### config.mk
export PLATFORM = asap7
export DESIGN_NAME = hsv_core_wb_arbiter
export DESIGN_NICKNAME = d
export VERILOG_FILES = /design/src/rtl/hsv_core_pkg.sv /design/src/rtl/hsv_core_wb_rr_picker.sv /design/src/rtl/hsv_core_wb_arbiter.sv
export SDC_FILE = /design/constraint.sdc
export NUM_CORES = 1
export LEC_CHECK = 0
export BUFFER_PORTS_ARGS = -buffer_cell BUFx2_ASAP7_75t_R
export CORE_ASPECT_RATIO = 2
export CORE_MARGIN = 1
export CORE_UTILIZATION = 35
export CORNER = WC
export CTS_CLUSTER_SIZE = 28
export DETAILED_ROUTE_END_ITERATION = 6
export GPL_ROUTABILITY_DRIVEN = 0
export PLACE_DENSITY = 0.66
export SLEW_MARGIN = 20
export SYNTH_ARGS = -nofsm -noshare
export SYNTH_HDL_FRONTEND = slang
export SYNTH_SLANG_ARGS = --single-unit
### constraint.sdc
# times in ps, capacitances in fF
create_clock -name clk_core -period 435 [get_ports clk_core]
set_input_delay 65.25 -clock clk_core [delete_from_list [all_inputs] [get_ports clk_core]]
set_output_delay 65.25 -clock clk_core [all_outputs]
set_load 2 [all_outputs]
### src/rtl/hsv_core_pkg.sv
// Shared core types: register-file addressing, data words and writeback request payloads.
// Writeback port indices follow wb_port_e; arbiters size their request vectors from WB_PORTS.
package hsv_core_pkg;

    typedef logic [4:0]  reg_addr;
    typedef logic [31:0] word;
    typedef logic [31:0] reg_mask;

    localparam int WB_PORTS = 4;

    typedef enum logic [1:0] {
        WB_ALU         = 2'd0,
        WB_BRANCH      = 2'd1,
        WB_CTRL_STATUS = 2'd2,
        WB_MEM         = 2'd3
    } wb_port_e;

    typedef struct packed {
        reg_addr rd_addr;
        word     rd_data;
        logic    rd_we;
    } wb_req_t;

endpackage

### src/rtl/hsv_core_wb_rr_picker.sv
// Rotating-priority picker: grants the first valid requester at or after ptr_i, wrapping modulo NUM_PORTS.
// Purely combinational, zero latency; never grants an invalid requester.
// No backpressure of its own; the caller decides whether the pick becomes a transfer.
module hsv_core_wb_rr_picker #(
    parameter int NUM_PORTS = 4,
    parameter int PTR_W     = 2
) (
    input  logic [NUM_PORTS-1:0] valid_i,
    input  logic [PTR_W-1:0]     ptr_i,
    output logic [NUM_PORTS-1:0] grant_o,
    output logic [PTR_W-1:0]     idx_o,
    output logic                 any_o
);

    always_comb begin
        int cand;
        grant_o = '0;
        idx_o   = '0;
        any_o   = |valid_i;
        cand    = 0;
        // Walk from the farthest offset back to the pointer so the nearest valid port wins.
        for (int k = NUM_PORTS - 1; k >= 0; k--) begin
            cand = (int'(ptr_i) + k) % NUM_PORTS;
            if (valid_i[cand]) begin
                grant_o       = '0;
                grant_o[cand] = 1'b1;
                idx_o         = PTR_W'(cand);
            end
        end
    end

endmodule

### src/rtl/hsv_core_wb_arbiter.sv
// Writeback arbiter: shares the register-file write port among the exec ports (round-robin when
// HSV_WB_ROUND_ROBIN_EN is defined, else fixed lowest-index priority). Transfer in cycle N -> wr_* in N+1.
// Backpressure: one grant per cycle via req_ready_o; flush_req withholds every grant.
module hsv_core_wb_arbiter
    import hsv_core_pkg::*;
#(
    parameter int NUM_PORTS = WB_PORTS
) (
    input  logic                 clk_core,
    input  logic                 rst_core_n,
    input  logic                 flush_req,
    output logic                 flush_ack,
    input  logic [NUM_PORTS-1:0] req_valid_i,
    output logic [NUM_PORTS-1:0] req_ready_o,
    input  wb_req_t              req_i [NUM_PORTS],
    output logic [4:0]           wr_addr,
    output logic [31:0]          wr_data,
    output logic                 wr_en,
    output logic [31:0]          commit_mask
);

    localparam int PTR_W = (NUM_PORTS > 1) ? $clog2(NUM_PORTS) : 1;

    logic [NUM_PORTS-1:0] pick_grant;
    logic [PTR_W-1:0]     pick_idx;
    logic [PTR_W-1:0]     pick_ptr;
    logic                 pick_any;
    logic                 xfer;
    wb_req_t              sel;

    logic    flush_ack_q, flush_ack_d;
    logic    wr_en_q, wr_en_d;
    reg_addr wr_addr_q, wr_addr_d;
    word     wr_data_q, wr_data_d;
    reg_mask commit_mask_q, commit_mask_d;

`ifdef HSV_WB_ROUND_ROBIN_EN
    logic [PTR_W-1:0] prio_ptr_q, prio_ptr_d;

    always_comb begin
        prio_ptr_d = prio_ptr_q;
        if (flush_req) begin
            prio_ptr_d = '0;
        end else if (xfer) begin
            prio_ptr_d = (int'(pick_idx) == NUM_PORTS - 1) ? '0 : pick_idx + PTR_W'(1);
        end
    end

    always_ff @(posedge clk_core or negedge rst_core_n) begin
        if (!rst_core_n) begin
            prio_ptr_q <= '0;
        end else begin
            prio_ptr_q <= prio_ptr_d;
        end
    end

    assign pick_ptr = prio_ptr_q;
`else
    assign pick_ptr = '0;
`endif

    hsv_core_wb_rr_picker #(
        .NUM_PORTS (NUM_PORTS),
        .PTR_W     (PTR_W)
    ) u_picker (
        .valid_i (req_valid_i),
        .ptr_i   (pick_ptr),
        .grant_o (pick_grant),
        .idx_o   (pick_idx),
        .any_o   (pick_any)
    );

    always_comb begin
        xfer        = pick_any & ~flush_req;
        req_ready_o = xfer ? pick_grant : '0;
        sel         = req_i[pick_idx];

        flush_ack_d = flush_req;
        // x0 and non-writing results are consumed but must not touch the register file or hazards.
        wr_en_d       = xfer & sel.rd_we & (sel.rd_addr != '0);
        wr_addr_d     = xfer ? sel.rd_addr : wr_addr_q;
        wr_data_d     = xfer ? sel.rd_data : wr_data_q;
        commit_mask_d = wr_en_d ? (reg_mask'(1) << sel.rd_addr) : '0;
    end

    always_ff @(posedge clk_core or negedge rst_core_n) begin
        if (!rst_core_n) begin
            flush_ack_q   <= 1'b0;
            wr_en_q       <= 1'b0;
            wr_addr_q     <= '0;
            wr_data_q     <= '0;
            commit_mask_q <= '0;
        end else begin
            flush_ack_q   <= flush_ack_d;
            wr_en_q       <= wr_en_d;
            wr_addr_q     <= wr_addr_d;
            wr_data_q     <= wr_data_d;
            commit_mask_q <= commit_mask_d;
        end
    end

    assign flush_ack   = flush_ack_q;
    assign wr_en       = wr_en_q;
    assign wr_addr     = wr_addr_q;
    assign wr_data     = wr_data_q;
    assign commit_mask = commit_mask_q;

endmodule
---- After elaboration in Yosys (flattened, before gate mapping) ----
Cells that the tools add are included.
word-level totals
  logic and storage cells ................. 27
  register bits ........................... 71
  bits in read-only memories .............. 0
  bits in latches ......................... 0
  RAM bits ................................ 0
  memories kept ........................... 0
cells by class
  reductions and logical operators ........ 2
  equality and inequality tests ........... 0
  shift operators ......................... 1
  bitwise logic cells ..................... 5
  multipliers ............................. 0
  $lt $le $gt $ge ......................... 1
  divide/modulo/power cells ............... 0
  multiplexer cells ....................... 13
  $add $sub $neg .......................... 0
operator list
  operator              number
  $bmux 38 s2           1
  $mux 38               2
  $mux 32               1
  $shl 1x5->32 const A  1
  $mux 4                5
  $mux 2                4
  $reduce_bool 5->1     1
  $reduce_or 4->1       1
  $and 1x1->1           3
  $ge 3x3->1 const B    1
  $not 2->3             1
  $not 1->1             1

---- Longest topological paths before layout ----
Gate-level depths: netlist of run 1.
  depth in word-level cells ............... 11
  gate-level depth with buffers ........... 8
  mapped depth without buffers ............ 5

---- By module ----
From an unflattened synthesis of run 1, not the netlist that was laid out.
second synthesis, totals
  cell total of the unflattened synthesis .. 566
  area total of the unflattened synthesis .. 70.786 um^2
by module, submodules not included
  module                 cells an instance  area an instance (um^2)  instances  sequential area each (um^2)
  hsv_core_wb_arbiter    531                66.908                   1          26.536
  hsv_core_wb_rr_picker  35                 3.878                    1          0.000

---- Worst setup path before layout of run 1 ----
Ideal clock, no wire load.
  kind .................................... input-to-reg
  from .................................... in req_valid_i[0]
  to ...................................... reg commit_mask_q[13], in the netlist commit_mask[13]
  slack ................................... 16.2 ps
  stages .................................. 6
  data arrival time ....................... 381.7 ps
  buffers on the path ..................... 1
  cells stage by stage .................... BUFx6f > OR2x6 > OA21x2 > OR4x1 > AOI211x1 > AND5x1
on the way
  longest elaborated chain between the ends .. 8
  elaborated cells between the ends (all ways) .. 12
  those cells by class .................... 1 x shift; 5 x mux; 4 x bitwise; 2 x reduce/logical
ends and longest elaborated chain
  what                                                     RTL line                     text
  start: declaration                                       hsv_core_wb_arbiter.sv:13    input logic [NUM_PORTS-1:0] req_valid_i,
  $mux 2                                                   hsv_core_wb_rr_picker.sv:24  if (valid_i[cand]) begin
  $not 2->3 (implied by the code)                          hsv_core_wb_arbiter.sv:76    sel = req_i[pick_idx];
  $bmux 38 s2                                              hsv_core_wb_arbiter.sv:76
  $mux 38 (implied by the code) (2 in a row)               hsv_core_wb_arbiter.sv:76
  $reduce_bool 5->1 / $and 1x1->1 (equally long branches)  hsv_core_wb_arbiter.sv:80    wr_en_d = xfer & sel.rd_we & (sel.rd_addr != '0);
  $and 1x1->1                                              hsv_core_wb_arbiter.sv:80
  $mux 32 *                                                hsv_core_wb_arbiter.sv:83    commit_mask_d = wr_en_d ? (reg_mask'(1) << sel.rd_addr) : '0;
  net commit_mask_d[13]                                    hsv_core_wb_arbiter.sv:35    reg_mask commit_mask_q, commit_mask_d;
  end signal: assignment                                   hsv_core_wb_arbiter.sv:98    commit_mask_q <= commit_mask_d;
  end: declaration                                         hsv_core_wb_arbiter.sv:35
Mark *: on every way through the listed nets, which the timed path passes. The rest lies on a longest branch. The select of a mux whose other input is x is not followed.
A chain may end at the register's enable or synchronous reset.

---- Final worst setup path of run 1 ----
  from .................................... in req_valid_i[0]
  to ...................................... out req_ready_o[0]
on the way
  longest elaborated chain between the ends .. 3
  elaborated cells between the ends (all ways) .. 4
  those cells by class .................... 2 x mux; 1 x bitwise; 1 x reduce/logical
ends and longest elaborated chain
  what              RTL line                     text
  $reduce_or 4->1   hsv_core_wb_rr_picker.sv:19  any_o = |valid_i;
  $and 1x1->1       hsv_core_wb_arbiter.sv:74    xfer = pick_any & ~flush_req;
  $mux 4 *          hsv_core_wb_arbiter.sv:75    req_ready_o = xfer ? pick_grant : '0;
  end: declaration  hsv_core_wb_arbiter.sv:14    output logic [NUM_PORTS-1:0] req_ready_o,
Mark *: on every way between the ends. The rest lies on a longest branch, timed or not.

==> results of run 1 <==
worst min path at each step:
| stage | slack [ps] | start | to |
|---|---|---|---|
| after floorplan | 37 | rst_core_n | commit_mask[10] |
| after global routing | 11 | rst_core_n | wr_data[21] |
| after detailed placement | 76 | flush_req | flush_ack |
| after global placement | 76 | flush_req | flush_ack |
| final | 11 | rst_core_n | wr_data[21] |
| after CTS | 10 | rst_core_n | wr_data[21] |
sequential cells by signal (all words and copies together), names as in the netlist:
register	count
wr_data	32
commit_mask	31
wr_addr	5
flush_ack	1
wr_en	1
layout make-up:
class                      count  area, um^2
timing repair buffer         294        22.5
sequential                    70        26.5
tap                          150        4.37
clock buffer                  13        1.65
clock inverter                 3       0.292
multi-input combinational    327        38.3
inverter                      79        3.48
tie                           71        3.11
fill                        1117         106
layer usage:
layer / vias to the layer above / global-route usage [%]
M3: 440 / 20.1
M2: 3194 / 16.3
M6: 0 / 0
M7: - / 0
M1: 2469 / -
M4: 120 / 4.55
M5: 0 / 4.75
power by group through the flow:
stage / Clock, W / Combinational [W] / Sequential [W]
floorplan: 0 / 0.000100 / 0.000129
global placement: 0 / 0.000150 / 0.000130
detailed placement: 0 / 0.000151 / 0.000130
CTS: 0.000113 / 0.000151 / 0.000128
global route: 0.000118 / 0.000158 / 0.000128
finish: 0.000112 / 0.000151 / 0.000128
placed cells by master (no fill, tap or decap), types with 3 or more instances in the layout:
cell | synthesis | layout
OR3x1 | 34 | 34
TIEHIx1 | 1 | 70
NOR2x1 | 39 | 39
BUFx2 | 44 | 268
OA21x2 | 37 | 37
AOI21x1 | 3 | 3
AO21x1 | 69 | 68
OR4x1 | 4 | 4
BUFx4 | 0 | 9
AO31x2 | 32 | 32
BUFx3 | 4 | 13
INVx1 | 78 | 77
AO221x1 | 36 | 36
AOI221x1 | 3 | 3
DFFASRHQNx1 | 70 | 70
NAND2x1 | 3 | 3
AND5x1 | 7 | 7
AND4x1 | 21 | 21
AND5x2 | 3 | 3
BUFx8 | 0 | 3
AND2x2 | 6 | 6
BUFx6f | 7 | 11
AND3x1 | 16 | 16
logic make-up after synthesis:
logic type / Yosys count
other: 2
buffers and inverters: 136
and+or+nand+nor: 139
AOI/OAI and AO/OA: 188
DFF: 70
critical path, stage by stage:
cell and delay (ps):
BUFx3 32, BUFx2 42, BUFx2 66, AND2x2 55
BUFx2 34
repair_timing:
item / 4_1_cts / 5_1_grt
endpoints found under the setup margin: 0 / 0
endpoints found under the hold margin: 32 / 0
setup buffers: 0 / 0
hold buffers: 3 / 0
per-stage QoR:
| stage | setup WS, ps | TNS (ps) |
|---|---|---|
| CTS | 73.3 | 0 |
| global placement | -9.53 | -122 |
| detailed placement | -18.6 | -312 |
| global route | 64.9 | 0 |
| floorplan | 16.2 | 0 |
| finish | 72.4 | 0 |
==> impl_metrics.tcl, run 1 <==
set metrics [dict create \
    status "finished, final reports clean" \
    synth_comb_area_leader "compound AO/OA/AOI/OAI gates" \
    cp-end-kind "output port" \
    worst_hold_slack_ps 10.6 \
    die_area_um2 275 \
    synth-simple-area-share_pct 18.6 \
    timing.final.crit_period_ps 363 \
    io_pins 234 \
    internal_power_w 0.000251 \
    cap_violations 0 \
    diodes 0 \
    r2r_cells 2 \
    drc 0 \
    grt_pass1_vias 6165 \
    avgSynthCellArea_um2 0.137 \
    hpwl_um 1770 \
    yosys.area_share.adder_pct 0 \
    leakagePower_nw 963 \
    yosys.area_share.xor_xnor_pct 0 \
    yosysTopAreaCell "DFFASRHQNx1" \
    ys_ff_latch 70 \
    clock_path_buffers 2 \
    cts.sinks 70 \
    hold_viol_final 0 \
    synth_ff_type "DFFASRHQNx1" \
    cp_max_fo 21 \
    vias 6223 \
    dr_wl_m4_um 256 \
    ant_nets 0 \
    cp-start-kind "input pin" \
    synth.most_common_cell "INVx1" \
    finalClockSkew_ps 0 \
    m2Wirelength_um 621 \
    syn2layout_area_growth_pct 36.7 \
    setup_viol 0 \
    dr.pass1.iters 4 \
    port_buffers 232 \
    yosys-top-cells-count "INVx1, DFFASRHQNx1, AO21x1, BUFx2, NOR2x1" \
    seqPwrFrac_pct 32.7 \
    slew_viol_final 0 \
    yosys.cell_types.count 36 \
    grt_pass1_wl_um 3230 \
    final_cells 1007 \
    period_share_pct 83.4 \
    max_freq_mhz 2760 \
    rsz0062_at_grt "false" \
    crit_path_start "req_valid_i[0]" \
    grt_use_total_pct 9.36 \
    ys_seq_area_share_pct 36.2 \
    finish.instance_area_um2 100 \
    routedWlPerCell_um 2.10 \
    comb_power_share_pct 38.6 \
    htreeDepth 3 \
    cts_made_buffers 9 \
    fp-row-count 75 \
    die_w_um 12.2 \
    clk_latency_ps 91 \
    cts_root_buf "BUFx4" \
    cp.required_ps 370 \
    yosys_warnings 1 \
    relSlewSlack_pct 25.9 \
    die_h_um 22.5 \
    start_util_pct 35.5 \
    path_clk_slew_ps 37 \
    swShare_pct 35.3 \
    drive_above_1_share_pct 46.8 \
    power_density_nw_per_um2 3890 \
    dr.first_iter.drc_count 191 \
    rr_startpoint "wr_data[1]" \
    synth_compound_area_share_pct 33.6 \
    wl_um 2110 \
    ir_worst_vdd_mv 1.81 \
    final_core_util_pct 48.5 \
    grt_overflow 0 \
    critPathKind "in2out" \
    power.switching_w 0.000138 \
    postPlaceCellArea_um2 98.1 \
    synth_top_area_share_pct 36.2 \
    cts_tree "done" \
    grt_start_max_net_pins 45 \
    core_area_um2 207 \
    fin_total_pwr_w 0.000390 \
    r2r_end "wr_data[1]" \
    synthArstFlopShare_pct 100 \
    worst_pin_slew_ps 237 \
    nets 1011 \
    dp.cells 988 \
    hp-class "in2async" \
    vias_per_cell 6.18 \
    crit_end "req_ready_o[0]" \
    top_layer "M5" \
    synth.area.top_cells "DFFASRHQNx1, AO31x2, AO21x1, AO221x1, OA21x2" \
    cts_resized 0 \
    ff2ff_setup_slack_ps 235 \
    syn-cell-area_um2 73.4 \
    cp_data_arrival_time_ps 297 \
    p_clk_share_pct 28.7 \
    syn-instance-count 535 \
    dr_wl_m3_um 1080 \
]
(Power assumes the default switching activity.)
==> run 2, diff against run 1 <==
--- a/config.mk
+++ b/config.mk
@@ -5,6 +5,7 @@
 export SDC_FILE = /design/constraint.sdc
 export NUM_CORES = 1
 export LEC_CHECK = 0
+export ABC_AREA = 1
 export BUFFER_PORTS_ARGS = -buffer_cell BUFx2_ASAP7_75t_R
 export CORE_ASPECT_RATIO = 2
 export CORE_MARGIN = 1
==> constraint.sdc (replaced) <==
# times in ps, capacitances in fF
create_clock -name clk_core -period 360 [get_ports clk_core]
set_input_delay 54 -clock clk_core [delete_from_list [all_inputs] [get_ports clk_core]]
set_output_delay 54 -clock clk_core [all_outputs]
set_load 2 [all_outputs]
==> run 2 against run 1 <==
Routed wire length fell by 11%. Utilization rose by 2.0 points. Final cell count fell by 2.2%. Count of clock-buffer cells in the layout fell by 1. Critical path type is now in2reg.
==> impl_metrics.tcl, run 2 <==
set metrics [dict create \
    fp-row-count 72 \
    synth_top_area_share_pct 39.2 \
    critPathKind "in2reg" \
    drive_above_1_share_pct 55.8 \
    port_buffers 232 \
    largest_reg_flops 32 \
    syn2layout_area_growth_pct 42.0 \
    nFillCells 1115 \
    yosys-top-cells-count "OA21x2, INVx1, DFFASRHQNx1, OAI21x1, NOR2x1" \
    dr.pass1.iters 3 \
    diodes 0 \
    period_share_pct 94.8 \
    hp-class "in2async" \
    yosys.cell_types.count 27 \
    final_core_util_pct 50.5 \
    hold_viol_final 0 \
    synthArstFlopShare_pct 100 \
    grt_use_total_pct 9.01 \
    hpwl_um 1600 \
    slew_viol_final 0 \
    slowest_delay_ps 59 \
    fin_setup_tns_ps 0 \
    ir_worst_vdd_mv 1.69 \
    nets 995 \
    die_w_um 11.8 \
    layout_commonest_cell "BUFx2" \
    area.sequential_um2 26.5 \
    yosysTopAreaCell "DFFASRHQNx1" \
    grt_start_max_net_pins 52 \
    clk_latency_ps 90 \
    cpMaxStageDelayCell "OA21x2" \
    start_util_pct 35.6 \
    grt_overflow 0 \
    cp-end-kind "flip-flop" \
    synth.area.top_cells "DFFASRHQNx1, OA21x2, OAI21x1, INVx1, NOR2x1" \
    cp-start-kind "input pin" \
    htreeDepth 3 \
    die_h_um 21.7 \
    avgSynthCellArea_um2 0.134 \
    cts_resized 0 \
    status "finished, final reports clean" \
    vias 5724 \
    setup_viol 0 \
    ys_ff_latch 70 \
    cp_max_fo 51 \
    synth_ff_type "DFFASRHQNx1" \
    leakagePower_nw 1010 \
    cts_made_buffers 9 \
    ant_nets 0 \
    routedWlPerCell_um 1.92 \
    grt_pass1_vias 5738 \
    cts.sinks 70 \
    cts_root_buf "BUFx4" \
    yosys_warnings 1 \
    final_cells 985 \
    max_freq_mhz 2930 \
    ys_seq_area_share_pct 39.2 \
    cp_cell_sequence "BUFx2 -> INVx2 -> NAND2x1 -> AOI21x1 -> BUFx6f -> BUFx6f -> OA21x2 -> OA21x2 -> OAI21x1 -> OAI21x1" \
    drc 0 \
    synth.most_common_cell "OA21x2" \
    clock_path_buffers 2 \
    timing.final.ws_setup_ps 18.6 \
    rsz0062_at_grt "false" \
    power_density_nw_per_um2 4800 \
    mostFrequentLayoutCells "BUFx2, OA21x2, INVx1" \
    cts_tree "done" \
    relSlewSlack_pct 42.3 \
    syn-cell-area_um2 67.6 \
    cp.required_ps 418 \
    dp.cells 965 \
    io_pins 234 \
    dp_slack_ps -72.7 \
    cap_violations 0 \
    finalClockSkew_ps 0 \
    r2r_cells 2 \
    timing.final.crit_period_ps 341 \
    core_area_um2 190 \
    die_area_um2 256 \
    wl_um 1890 \
    worst_pin_slew_ps 185 \
    multi_input_area_um2 34.2 \
    syn-instance-count 505 \
    dr.first_iter.drc_count 58 \
    path_clk_slew_ps 36 \
    fin_total_pwr_w 0.000461 \
    cp_data_arrival_time_ps 400 \
    vias_per_cell 5.81 \
    grt_pass1_wl_um 2860 \
]
run 2: final timing paths:
| kind | startpoint | endpoint | slack (ps) |
|---|---|---|---|
| min | rst_core_n | commit_mask[30] | 11 |
| max reg2reg | wr_addr[3] | wr_addr[3] | 183 |
| min in group clk_core | req_i[11] | wr_data[10] | 21 |
| max | req_valid_i[2] | wr_data[27] | 19 |
| min reg2reg | wr_data[28] | wr_data[28] | 81 |
| max in group asynchronous | rst_core_n | wr_data[27] | 265 |
run 2: power by group:
group | switching, W | internal (W) | total [W]
Sequential | 0.0000110 | 0.000144 | 0.000155
Combinational | 0.0000942 | 0.0000854 | 0.000180
Clock | 0.0000656 | 0.0000597 | 0.000125
Total | 0.000171 | 0.000289 | 0.000461
run 2: routing by layer:
metal  routed length [um]  track usage [%]
M7                      0                0
M6                      0                0
M5                    186             5.34
M4                    158             2.77
M3                   1010             20.2
M2                    533             15.4
run 2: repair_timing:
item / 4_1_cts / 5_1_grt
setup endpoints to repair: 0 / 0
endpoints found under the hold margin: 28 / 0
setup buffers: 0 / 0
hold buffers: 4 / 0
run 2: critical path, delay by kind of cell:
family	cells	cell delay, ps
simple gates	1	16
compound gates	5	145
buf+inv	4	153
run 2: area by class of cell:
| type | instances | share of cell area, % |
|---|---|---|
| clock buffer | 12 | 1.46 |
| clock inverter | 4 | 0.349 |
| inverter | 82 | 3.98 |
| multi-input combinational | 314 | 35.6 |
| sequential | 70 | 27.6 |
| tap | 144 | 4.37 |
| tie | 71 | 3.24 |
| timing repair buffer | 288 | 23.3 |
run 2: cell families (layout without fill, tap and decap cells):
family,Yosys count,after routing,share of synthesized area (%)
compound gates,215,215,34.1
buf+inv,119,386,10.5
simple gates,99,99,16.0
flops,70,70,39.2
other cells,2,71,0.129
run 2: per-stage QoR:
step,hold slack [ps],instance area [um^2]
finish,11.5,96.0
global route,6.25,96.0
CTS,7.20,96.0
detailed placement,71.1,94.0
global placement,71.0,94.0
floorplan,25.8,71.2
